===== config.mk =====
export PLATFORM = asap7
export DESIGN_NAME = wrap_event_handler_flat
export DESIGN_NICKNAME = d
export VERILOG_FILES = /design/src/rtl/wrap_event_if.sv /design/src/rtl/wrap_event_handler.sv /design/src/flat_wrapper.sv
export SDC_FILE = /design/constraint.sdc
export NUM_CORES = 1
export LEC_CHECK = 0
export BUFFER_PORTS_ARGS = -buffer_cell BUFx2_ASAP7_75t_R
export CAP_MARGIN = 20
export CORE_MARGIN = 1.5
export CORE_UTILIZATION = 45
export CORNER = BC
export CTS_CLUSTER_DIAMETER = 8
export CTS_CLUSTER_SIZE = 24
export DETAILED_ROUTE_END_ITERATION = 10
export GPL_ROUTABILITY_DRIVEN = 0
export PLACE_DENSITY = 0.69
export SYNTH_ARGS = -nofsm -noshare
export SYNTH_HDL_FRONTEND = slang
export SYNTH_SLANG_ARGS = --single-unit

===== constraint.sdc =====
# times in ps, capacitances in fF
create_clock -name clk -period 620 [get_ports clk]
set_input_delay 62 -clock clk [delete_from_list [all_inputs] [get_ports clk]]
set_output_delay 62 -clock clk [all_outputs]
set_load 0.5 [all_outputs]

===== src/rtl/wrap_event_if.sv =====
// wrap_event_if
// Bundles the signals between the wrap-event consumer and its surroundings.
//   en, done, thresh, ack : driven by the master (counter/control side)
//   req, wrap_cnt,
//   req_cnt, overrun      : driven by the slave (wrap_event_handler)
// M sets the width of the threshold and the wrap accumulator.
interface wrap_event_if #(parameter int M = 8);
    logic         en;
    logic         done;
    logic [M-1:0] thresh;
    logic         ack;
    logic         req;
    logic [M-1:0] wrap_cnt;
    logic [7:0]   req_cnt;
    logic         overrun;

    modport master (
        output en, done, thresh, ack,
        input  req, wrap_cnt, req_cnt, overrun
    );

    modport slave (
        input  en, done, thresh, ack,
        output req, wrap_cnt, req_cnt, overrun
    );
endinterface


===== src/rtl/wrap_event_handler.sv =====
// wrap_event_handler
// Counts terminal-count pulses (done) from an upstream free-running counter
// and raises a level request every T wraps, T = thresh (0 treated as 1).
// The request is held until ack; a threshold hit while the request is still
// pending sets the sticky overrun flag instead of queueing a second request.
// Ports:
//   clk   - rising-edge clock
//   rstn  - synchronous active-low reset
//   bus   - wrap_event_if slave: en, done, thresh, ack in;
//           req, wrap_cnt, req_cnt, overrun out (all registered)
module wrap_event_handler #(
    parameter int M = 8
) (
    input  logic         clk,
    input  logic         rstn,
    wrap_event_if.slave  bus
);

    typedef enum logic [1:0] {
        IDLE  = 2'd0,
        COUNT = 2'd1,
        REQ   = 2'd2
    } state_t;

    state_t       state_q, state_d;
    logic         req_q, req_d;
    logic [M-1:0] wrap_q, wrap_d;
    logic [7:0]   rcnt_q, rcnt_d;
    logic         ovr_q, ovr_d;

    logic [M-1:0] thr_eff;
    logic [M:0]   wrap_inc;
    logic         hit;
    logic [M-1:0] wrap_after_done;

    // Threshold is sampled live; zero behaves as one wrap per request.
    assign thr_eff  = (bus.thresh == '0) ? {{(M-1){1'b0}}, 1'b1} : bus.thresh;
    // One extra bit so the increment cannot alias when compared.
    assign wrap_inc = {1'b0, wrap_q} + {{M{1'b0}}, 1'b1};
    // >= also fires when thresh was lowered below the current count.
    assign hit      = bus.done && (wrap_inc >= {1'b0, thr_eff});
    assign wrap_after_done = hit ? '0 : wrap_inc[M-1:0];

    always_ff @(posedge clk) begin
        if (!rstn) begin
            state_q <= IDLE;
            req_q   <= 1'b0;
            wrap_q  <= '0;
            rcnt_q  <= '0;
            ovr_q   <= 1'b0;
        end else begin
            state_q <= state_d;
            req_q   <= req_d;
            wrap_q  <= wrap_d;
            rcnt_q  <= rcnt_d;
            ovr_q   <= ovr_d;
        end
    end

    always_comb begin
        state_d = state_q;
        req_d   = req_q;
        wrap_d  = wrap_q;
        rcnt_d  = rcnt_q;
        ovr_d   = ovr_q;

        if (!bus.en) begin
            // Disable drops any pending request without acknowledging it.
            state_d = IDLE;
            req_d   = 1'b0;
            wrap_d  = '0;
        end else begin
            case (state_q)
                IDLE: begin
                    state_d = COUNT;
                    wrap_d  = '0;
                end
                COUNT: begin
                    if (bus.done) begin
                        wrap_d = wrap_after_done;
                        if (hit) begin
                            req_d   = 1'b1;
                            rcnt_d  = rcnt_q + 8'd1;
                            state_d = REQ;
                        end
                    end
                end
                REQ: begin
                    if (bus.done) begin
                        wrap_d = wrap_after_done;
                    end
                    if (bus.ack) begin
                        // An ack coinciding with a hit retires the old
                        // request and issues a fresh one in the same edge.
                        if (hit) begin
                            rcnt_d = rcnt_q + 8'd1;
                        end else begin
                            req_d   = 1'b0;
                            state_d = COUNT;
                        end
                    end else if (hit) begin
                        ovr_d = 1'b1;
                    end
                end
                default: begin
                    state_d = IDLE;
                    req_d   = 1'b0;
                    wrap_d  = '0;
                end
            endcase
        end
    end

    assign bus.req      = req_q;
    assign bus.wrap_cnt = wrap_q;
    assign bus.req_cnt  = rcnt_q;
    assign bus.overrun  = ovr_q;

endmodule


===== src/flat_wrapper.sv =====
// flat-port wrapper written by rule: the top's interface ports become plain ports
module wrap_event_handler_flat 
#(
    parameter int M = 8
)
  (clk, rstn, bus_en, bus_done, bus_thresh, bus_ack, bus_req, bus_wrap_cnt, bus_req_cnt, bus_overrun);
  wrap_event_if #(.M(M)) bus_i ();
  input  logic clk;
  input  logic rstn;
  input wire logic [$bits(bus_i.en)-1:0] bus_en;
  input wire logic [$bits(bus_i.done)-1:0] bus_done;
  input wire logic [$bits(bus_i.thresh)-1:0] bus_thresh;
  input wire logic [$bits(bus_i.ack)-1:0] bus_ack;
  output wire logic [$bits(bus_i.req)-1:0] bus_req;
  output wire logic [$bits(bus_i.wrap_cnt)-1:0] bus_wrap_cnt;
  output wire logic [$bits(bus_i.req_cnt)-1:0] bus_req_cnt;
  output wire logic [$bits(bus_i.overrun)-1:0] bus_overrun;
  assign bus_i.en = bus_en;
  assign bus_i.done = bus_done;
  assign bus_i.thresh = bus_thresh;
  assign bus_i.ack = bus_ack;
  assign bus_req = bus_i.req;
  assign bus_wrap_cnt = bus_i.wrap_cnt;
  assign bus_req_cnt = bus_i.req_cnt;
  assign bus_overrun = bus_i.overrun;
  wrap_event_handler #(.M(M)) u_core (.clk(clk), .rstn(rstn), .bus(bus_i));
endmodule

Word-level counts from Yosys, hierarchy flattened
Index checks and enable logic that the tools add are counted.
{"block": "totals", "word_cells": 43, "reg_bits": 20, "output_inout_bits": 18, "input_bits": 13}
{"block": "classes", "order_cmp": 1, "n_eq_ne": 6, "addsub": 2, "reduce_logical": 11, "n_bitwise": 2, "n_mux": 16}
{"cell": "$mux W8", "count": 5}
{"cell": "$pmux W8 S2", "count": 1}
{"cell": "$reduce_and A4 Y1", "count": 3}
{"cell": "$add A8 B1 Y9 const B", "count": 1}
{"cell": "$ge A9 B8 Y1", "count": 1}
{"cell": "$add A8 B1 Y8 const B", "count": 1}
{"cell": "$logic_not A8 Y1", "count": 1}
{"cell": "$mux W2", "count": 4}
{"cell": "$ne A2 B2 Y1 const B", "count": 3}
{"cell": "$pmux W2 S3", "count": 1}
{"cell": "$reduce_and A5 Y1", "count": 1}
{"cell": "$mux W1", "count": 4}
{"cell": "$pmux W1 S3", "count": 1}
{"cell": "$reduce_and A3 Y1", "count": 1}
{"cell": "$eq A2 B1 Y1 const B", "count": 1}
{"cell": "$eq A2 B2 Y1 const B", "count": 1}
{"cell": "$logic_not A2 Y1", "count": 1}
{"cell": "$ne A2 B1 Y1 const B", "count": 1}
{"cell": "$not A1 Y1", "count": 2}
{"cell": "$reduce_and A2 Y1", "count": 1}
{"cell": "$reduce_bool A2 Y1", "count": 1}
{"cell": "$reduce_or A2 Y1", "count": 1}
{"cell": "$logic_and A1 B1 Y1", "count": 1}

Logic depth before layout (Yosys ltp)
Gate-level depths: netlist of run 1.
{"block": "logic_depth", "word_depth": 7, "ltp_mapped": 11, "mapped_depth_nobuf": 8}

Worst setup path after synthesis of run 1
Ideal clock, no wire load.
{"block": "synth_timing", "kind": "register to register", "startpoint": "register u_core.wrap_q[1] (netlist: u_core.bus.wrap_cnt[1])", "endpoint": "register u_core.rcnt_q[1] (netlist: u_core.bus.req_cnt[1])", "arrival_ps": 282.0, "n_path_buf": 3, "required_time_ps": 609.9, "period_less_slack_ps": 292.1, "setup_ps": 10.1, "stages_incl_launch_ff": 12, "path_slack_ps": 327.9, "cell_sequence": "DFFHQNx1 -> BUFx6f -> OR5x1 -> BUFx3 -> OR3x1 -> OR3x1 -> OA211x2 -> OA211x2 -> AOI21x1 -> BUFx6f -> OAI21x1 -> OA211x2"}
{"block": "synth_between", "elab_chain_cells": 6, "elab_cells_between_ends": 7, "classes_between": "1 x add/sub; 1 x order compare; 4 x mux; 1 x reduce/logical"}
{"item": "start: declaration", "line_no": "wrap_event_handler.sv:27", "rtl": "logic [M-1:0] wrap_q, wrap_d;"}
{"item": "start signal: assignment", "line_no": "wrap_event_handler.sv:54", "rtl": "wrap_q <= wrap_d;"}
{"item": "$add A8 B1 Y9 *", "line_no": "wrap_event_handler.sv:39", "rtl": "assign wrap_inc = {1'b0, wrap_q} + {{M{1'b0}}, 1'b1};"}
{"item": "$ge A9 B8 Y1 *", "line_no": "wrap_event_handler.sv:41", "rtl": "assign hit = bus.done && (wrap_inc >= {1'b0, thr_eff});"}
{"item": "$logic_and A1 B1 Y1 *", "line_no": "wrap_event_handler.sv:41"}
{"item": "$mux W8 *"}
{"item": "$mux W8 (on tied branches)"}
{"item": "$pmux W8 S2 *"}
{"item": "end signal: assignment", "line_no": "wrap_event_handler.sv:55", "rtl": "rcnt_q <= rcnt_d;"}
{"item": "end: declaration", "line_no": "wrap_event_handler.sv:28", "rtl": "logic [7:0] rcnt_q, rcnt_d;"}
Mark *: on every way between the ends. The rest lies on a longest branch, timed or not. The select of a mux whose other input is x is not followed.
A chain may end at the register's enable or synchronous reset.

Worst setup path in the final report of run 1
{"block": "layout_timing", "startpoint": "register u_core.wrap_q[0] (netlist: u_core.bus.wrap_cnt[0])", "endpoint": "register u_core.wrap_q[6] (netlist: u_core.bus.wrap_cnt[6])"}
{"block": "layout_between", "elab_chain_cells": 4}
{"item": "$add A8 B1 Y9 *", "line_no": "wrap_event_handler.sv:39"}
{"item": "$ge A9 B8 Y1", "line_no": "wrap_event_handler.sv:41"}
{"item": "$logic_and A1 B1 Y1", "line_no": "wrap_event_handler.sv:41"}
{"item": "$mux W8 *", "line_no": "wrap_event_handler.sv:42", "rtl": "assign wrap_after_done = hit ? '0 : wrap_inc[M-1:0];"}
Mark *: on every way between the ends. The rest lies on a longest branch, timed or not.

==> flow_summary.yaml, run 1 <==
run_status:
  status: "complete, no violations"
logic_synthesis:
  ys_warn_count: 1
  syn_inst: 182
  ys_async_sr_fraction_pct: 0
  synth_top_area_share_pct: 26.85
  synth_area_leader_cell: "DFFHQNx1"
  ys_types: 33
  synth.area.top_cells: "DFFHQNx1 27%, OA211x2 7.5%, OR3x1 6.0%"
  avgSynthCellArea_um2: 0.1194
  syn-cell-area_um2: 21.72
  ys_seq_area_share_pct: 26.85
  ys_seq_elements: 20
  ys.flop_type: "DFFHQNx1"
  syn_nets: 195
worst_hold_path:
  hp-class: "reg2reg"
routing:
  routed_wl_um: 418
  drt_first_iter_violations: 25
  drtPass1Iterations: 4
  wl_per_cell_um: 1.626
  wl_m4_um: 35
  ant_nets: 0
  routedLengthm2_um: 163
  remaining_drc_errors: 0
  vias_per_cell: 6.576
  dr_wl_m3_um: 205
  vias: 1690
pwr:
  power.density_nw_per_um2: 3418
  ir_worst_vdd_mv: 1.157
  power_mw: 0.08458
  p_leak_nw: 15.76
die:
  start_util_pct: 46.56
  io_pins: 31
  dieWidth_um: 9.948
  std_cell_rows: 25
  die_area_um2: 98.96
  core_um2: 46.66
  die_h_um: 9.948
critical_path:
  cp_max_fo: 18
  required_ps: 648
  startpoint_type: "flop"
  crit_path_end_kind: "flop"
  crit_type: "reg2reg"
  critPathArrivalTime_ps: 376
finish:
  utilization_pct: 53.03
  antenna_cells: 0
  multi_input_area_um2: 13.84
  area.sequential_um2: 5.832
  final_area_um2: 24.74
  layout.nets: 221
  final_cell_mix: "33 x BUFx2, 26 x INVx1, 20 x DFFHQNx1"
  drive_gt1_share_pct: 40.10
  synthToLayoutAreaGrowth_pct: 13.89
  fill_cells: 259
  mostFrequentLayoutCell: "BUFx2"
  fin_cells: 257
placement:
  dp_hpwl_um: 337.8
  dp_slack_ps: 272.6
  dp_cells: 253
  port_buffers: 30
  postPlaceCellArea_um2: 24.45
sta:
  worst_pin_slew_ps: 105.9
  max_freq_mhz: 2875
  period_share_pct: 56.10
  finalSetupViolCount: 0
  slew_headroom_pct: 66.91
  final-hold-violation-count: 0
  rsz0062_at_grt: "false"
  holdWs_ps: 38.40
  fin_crit_ps: 347.8
  finalClockSkew_ps: 2.917
  worst_slack_ps: 272.2
  slew_violations: 0
  final.setup.tns_ps: 0
grt:
  track_usage_pct: 5.175
  grt_pass1_vias: 1605
  grt-ovfl-total: 0
  grt_pass1_wl_um: 693
  grt_start_max_net_pins: 19
clock_network:
  htreeDepth: 1
  cts_sinks: 20
  post_cts_resize_count: 0
  cts_buffer_depth: 2
  clock-root-buffer: "BUFx2"
  tritoncts: "done"
  postCtsSetupBuffers: 0
  clkTransAtPathRegs_ps: 27
  hold_buffers: 0
  clk_latency_ps: 35
  cts_buffers: 3
flow_run:
  cap_violations: 0
[state kept, by name, indices dropped and copies added, names as in the netlist]
name	count
u_core.bus.req_cnt	8
u_core.state_q	2
u_core.bus.wrap_cnt	8
u_core.bus.overrun	1
u_core.bus.req	1
[path summary, 6_finish.rpt]
check                          from                     end  slack (ps)  cells after the start
min reg2reg      u_core.bus.overrun      u_core.bus.overrun          38                      1
max          u_core.bus.wrap_cnt[0]  u_core.bus.wrap_cnt[6]         272                      8
min              u_core.bus.overrun      u_core.bus.overrun          38                      1
max reg2reg  u_core.bus.wrap_cnt[0]  u_core.bus.wrap_cnt[6]         272                      8
[cell type report]
class                   instances  share of cell area (%)
clock inverters                 1                  0.2946
well taps                      50                   5.893
multi-input cells             127                   55.92
clock buffers                   3                  0.8839
repair buffers                 30                   8.839
inverters                      26                   4.596
flip-flops and latches         20                   23.57
[critical path, stage by stage (launching register included)]
cell and delay, ps:
DFFHQNx1 65, OR5x1 55, OR3x1 29, OR3x1 21, OA211x2 27, OA211x2 30, AOI21x1 48, AND3x4 38
OA211x2 21
[power breakdown]
group	total [mW]	switching [mW]	leakage, nW	internal [mW]
sequential	0.0490	0.000512	3.29	0.0485
clock	0.0242	0.0166	0.179	0.00754
combinational	0.0114	0.00603	12.3	0.00537
total	0.0846	0.0232	15.8	0.0614
[kinds of logic (layout without fill, tap and decap cells)]
group	Yosys count	count (layout)	synth area share, %
adders and majority gates	1	1	0.6040
buffers and inverters	35	60	9.463
xor gates and xnor gates	6	6	4.430
DFF	20	20	26.85
and+or+nand+nor	70	70	31.34
AOI/OAI and AO/OA	50	50	27.32
[cells in the mapped netlist, drive strengths merged (4+ instances only)]
cell type / n
OR2: 4
NAND2: 9
AND2: 8
OR4: 7
XNOR2: 5
INV: 26
AND3: 9
DFFHQN: 20
OA211: 14
OA21: 7
AOI21: 4
NOR2: 7
BUF: 9
OR3: 18
AO21: 13
OAI21: 5
[metal layers]
layer | track usage, % | part of all wire (%)
M2 | 10.32 | 39
M3 | 10.91 | 49
M4 | 2.588 | 8.4
M5 | 1.149 | 3.1
M6 | 0 | 0
M7 | 0 | 0
No activity file was read; power rests on OpenSTA's default activity.
==> run 2: changes to the inputs <==
Settings changed: PLACE_DENSITY 0.69 to 0.72.
Clock period 620 ps to 280 ps, I/O delays scaled along.
==> run 2 against run 1 <==
Setup slack worse by 260 ps. Utilization increased by 1.9 points. Worst hold slack got worse by 28 ps. Sequential power increased by 120%. Largest cell class unchanged. Routed wire length up 0.72%. Clock skew grew 0.10 ps. Register-to-register slack worse by 260 ps. Clock power is 140% higher.
==> flow_summary.yaml, run 2 (synthesis gave the netlist of run 1 again) <==
finish:
  layout.nets: 230
  final_cell_mix: "33 x BUFx2, 26 x INVx1, 20 x DFFHQNx1"
  antenna_cells: 0
  fin_cells: 266
  mostFrequentLayoutCell: "BUFx2"
  final_area_um2: 25.63
  synthToLayoutAreaGrowth_pct: 17.99
  drive_gt1_share_pct: 42.59
die:
  io_pins: 31
  die_h_um: 9.948
  dieWidth_um: 9.948
  std_cell_rows: 25
  die_area_um2: 98.96
  core_um2: 46.66
  start_util_pct: 46.56
run_status:
  status: "complete, no violations"
sta:
  worst_pin_slew_ps: 46.34
  holdWs_ps: 10.37
  rsz0062_at_grt: "false"
  fin_crit_ps: 266.5
  slew_headroom_pct: 85.52
  finalClockSkew_ps: 3.019
  final-hold-violation-count: 0
  max_freq_mhz: 3753
  worst_slack_ps: 13.52
  period_share_pct: 95.17
  slew_violations: 0
  finalSetupViolCount: 0
pwr:
  power.density_nw_per_um2: 7481
  ir_worst_vdd_mv: 1.957
  p_leak_nw: 17.27
  power_mw: 0.1918
routing:
  remaining_drc_errors: 0
  routedLengthm2_um: 176
  drt_first_iter_violations: 11
  top_layer_used: "M5"
  vias_per_cell: 6.421
  drtPass1Iterations: 2
  wl_per_cell_um: 1.583
  wl_m4_um: 23
  ant_nets: 0
  dr_wl_m3_um: 205
  routed_wl_um: 421
  vias: 1708
worst_hold_path:
  hp-class: "in2reg"
  worstHoldStart: "bus_en"
critical_path:
  cp-startpoint: "u_core.bus.wrap_cnt[1]"
  required_ps: 307
  cp_num_cells: 9
  rr_endpoint: "u_core.bus.req_cnt[3]"
  crit_slowest_cell: "DFFHQNx1"
  crit_type: "reg2reg"
  path_buf_inv: 1
  crit_path_end_kind: "flop"
  crit_chain: "OR5x1 -> OR3x1 -> OR3x1 -> OA211x2 -> OA211x2 -> AOI21x1 -> BUFx3 -> OR3x1 -> AND3x1"
  critPathArrivalTime_ps: 293
  cp_max_fo: 9
  rr_worst_depth: 9
  startpoint_type: "flop"
  cp-endpoint: "u_core.bus.req_cnt[3]"
  critPathTopFamily: "simple AND/OR/NAND/NOR gates"
  regToRegStartpoint: "u_core.bus.wrap_cnt[1]"
  slowest_delay_ps: 41
  cp_common_cell: "OR3x1"
  ff2ff_setup_slack_ps: 14
flow_run:
  cap_violations: 0
clock_network:
  postCtsSetupBuffers: 0
  clk_latency_ps: 34
  clkTransAtPathRegs_ps: 26
  cts_buffers: 3
  post_cts_resize_count: 0
  hold_buffers: 0
  tritoncts: "done"
  cts_buffer_depth: 2
  cts_sinks: 20
  clock-root-buffer: "BUFx2"
  htreeDepth: 1
placement:
  dp_hpwl_um: 347.3
  dp_cells: 262
  postPlaceCellArea_um2: 25.30
  port_buffers: 30
  dp_slack_ps: 13.34
grt:
  grt-ovfl-total: 0
  grt_start_max_net_pins: 15
  track_usage_pct: 5.184
  grt_pass1_vias: 1599
  grt_pass1_wl_um: 681
==> run 2: cell count changes in the layout (fill, tap and decap cells not counted), sizes merged <==
cell / before / now
INV: 27 / 26
BUF: 33 / 43
==> run 2: cell type report <==
class	instances	area [um^2]
fillers	266	21.02
multi-input cells	127	13.89
flip-flops and latches	20	5.832
repair buffers	39	2.974
well taps	50	1.458
inverters	26	1.137
clock buffers	4	0.3353
==> run 2: worst min path at each step <==
| stage | depth (start not counted) | slack [ps] | end |
|---|---|---|---|
| 2_1_floorplan | 2 | 31 | u_core.state_q[1] |
| 5_1_grt | 3 | 12 | u_core.state_q[1] |
| 3_5_place_dp | 1 | 37 | u_core.bus.overrun |
| 4_1_cts | 3 | 10 | u_core.state_q[1] |
| 6_report | 3 | 10 | u_core.state_q[1] |
| 3_3_place_gp | 1 | 36 | u_core.bus.overrun |
==> run 2: tightest hold or removal path, delay by kind of cell <==
kind / cells / cell delay (ps)
compound gates: 1 / 8
buf+inv: 2 / 22
==> run 2: report_power, final <==
part	switching [mW]	internal [mW]	leakage, nW
Sequential	0.000759	0.107	3.29
Clock	0.0341	0.0232	0.217
Combinational	0.0141	0.0123	13.8
Total	0.0490	0.143	17.3
==> run 2: metrics by stage <==
stage | TNS, ps | utilization [%]
after floorplan | -95.99 | -
after global placement | 0 | 54.22
after detailed placement | 0 | 54.22
after CTS | 0 | 54.94
after global routing | 0 | 54.94
final | 0 | 54.94
==> run 2: metal layers <==
| metal | vias up | global-route usage, % |
|---|---|---|
| M7 | - | 0 |
| M6 | 0 | 0 |
| M5 | 0 | 1.745 |
| M4 | 17 | 1.767 |
| M3 | 72 | 10.75 |
| M2 | 910 | 10.78 |
| M1 | 709 | - |
==> run 3: changes to the inputs <==
Settings changed: SETUP_SLACK_MARGIN set to 15.0.
==> run 3 against run 2 <==
Routed wire length is 4.3% higher. Worst hold slack better by 0.28 ps. Sequential cell count stayed put. Clock skew is 0.37 ps lower. Non-clock buffer count is 2 higher. Fmax is 0.70% lower. Count of clock-buffer cells in the layout is 1 lower. Critical endpoint is now u_core.state_q[0]. Largest cell class unchanged.
==> flow_summary.yaml, run 3 (synthesis gave the netlist of run 1 again) <==
die:
  die_h_um: 9.948
  io_pins: 31
  std_cell_rows: 25
  start_util_pct: 46.56
  core_um2: 46.66
  dieWidth_um: 9.948
  die_area_um2: 98.96
grt:
  grt_pass1_vias: 1625
  grt_pass1_wl_um: 713
  grt-ovfl-total: 0
  grt_start_max_net_pins: 15
  track_usage_pct: 5.469
sta:
  worst_pin_slew_ps: 45.49
  slew_headroom_pct: 85.78
  final-hold-violation-count: 0
  finalClockSkew_ps: 2.650
  final.setup.tns_ps: 0
  slew_violations: 0
  period_share_pct: 95.84
  fin_crit_ps: 268.3
  rsz0062_at_grt: "true"
  max_freq_mhz: 3727
  finalSetupViolCount: 0
finish:
  drive_gt1_share_pct: 44.24
  antenna_cells: 0
  layout.nets: 232
  final_area_um2: 25.95
  final_cell_mix: "33 x BUFx2, 26 x INVx1, 19 x DFFHQNx1"
  fin_cells: 267
  synthToLayoutAreaGrowth_pct: 19.46
  utilization_pct: 55.63
  mostFrequentLayoutCell: "BUFx2"
  fill_cells: 258
critical_path:
  ff2ff_setup_slack_ps: 12
  cp-startpoint: "u_core.bus.wrap_cnt[3]"
  required_ps: 308
  cp_max_fo: 6
  startpoint_type: "flop"
  regToRegStartpoint: "u_core.bus.wrap_cnt[3]"
  critPathArrivalTime_ps: 296
  cp-endpoint: "u_core.state_q[0]"
  rr_endpoint: "u_core.state_q[0]"
  rr_worst_depth: 9
  crit_type: "reg2reg"
  crit_path_end_kind: "flop"
routing:
  remaining_drc_errors: 0
  routed_wl_um: 439
  drtPass1Iterations: 2
  vias_per_cell: 6.637
  vias: 1772
  wl_per_cell_um: 1.644
  ant_nets: 0
  drt_first_iter_violations: 18
placement:
  postPlaceCellArea_um2: 25.30
  dp_cells: 262
  dp_hpwl_um: 351.5
  port_buffers: 30
flow_run:
  cap_violations: 0
clock_network:
  clkTransAtPathRegs_ps: 25
  cts_buffer_depth: 2
  htreeDepth: 1
  clk_latency_ps: 34
  clock-root-buffer: "BUFx2"
  tritoncts: "done"
  cts_sinks: 20
  hold_buffers: 0
  cts_buffers: 3
run_status:
  status: "complete, no violations"
pwr:
  power_mw: 0.1825
  power.density_nw_per_um2: 7031
  p_leak_nw: 17.73
  ir_worst_vdd_mv: 1.503
worst_hold_path:
  hp-class: "in2reg"
-- run 3: worst min path at each step --
stage                                    end  slack, ps  cells after the start          startpoint
after floorplan            u_core.state_q[1]         31                      2              bus_en
after global placement    u_core.bus.overrun         36                      1  u_core.bus.overrun
after detailed placement  u_core.bus.overrun         37                      1  u_core.bus.overrun
after CTS                  u_core.state_q[1]         10                      3              bus_en
after global routing       u_core.state_q[1]         13                      3              bus_en
final                      u_core.state_q[1]         11                      3              bus_en
-- run 3: critical path: stages, from the launching register on --
cell and delay (ps):
DFFHQNx1 43, OR5x1 42, OR3x1 27, OR3x1 21
OA211x2 27, OA211x2 28, AOI21x1 18, BUFx3 21
AO21x1 13, OA211x2 19
-- run 3: timing repair --
action | in CTS | in global routing
gates resized for setup | 0 | 4
pin swaps | 0 | 6
endpoints found under the setup margin | 2 | 11
setup buffers | 0 | 2
-- run 3: layout make-up --
cell class / count / area [um^2] / area share, %
Multi-Input combinational cell: 127 / 14.08 / 54.27
Sequential cell: 20 / 5.847 / 22.53
Timing Repair Buffer: 41 / 3.208 / 12.36
Tap cell: 50 / 1.458 / 5.618
Inverter: 26 / 1.137 / 4.382
Clock buffer: 3 / 0.2187 / 0.8427
-- run 3: metal layers --
layer  global-route usage (%)  vias up  routed length, um
M1                          -      711                  -
M7                          0        -                  0
M6                          0        0                  0
M4                      1.931       18                 35
M5                      1.830        0                 16
M3                      11.06       87                217
M2                      11.64      956                169
-- run 3: through the flow --
step	worst slack, ps	hold WS, ps
2_1_floorplan	-9.765	31.16
3_3_place_gp	13.07	36.19
3_5_place_dp	11.33	36.55
4_1_cts	12.86	10.44
5_1_grt	4.869	12.82
6_report	11.65	10.65
-- run 3: power breakdown --
part / switching [mW] / internal [mW]
clock network: 0.0332 / 0.0147
registers: 0.000775 / 0.107
logic: 0.0141 / 0.0124
total: 0.0481 / 0.134
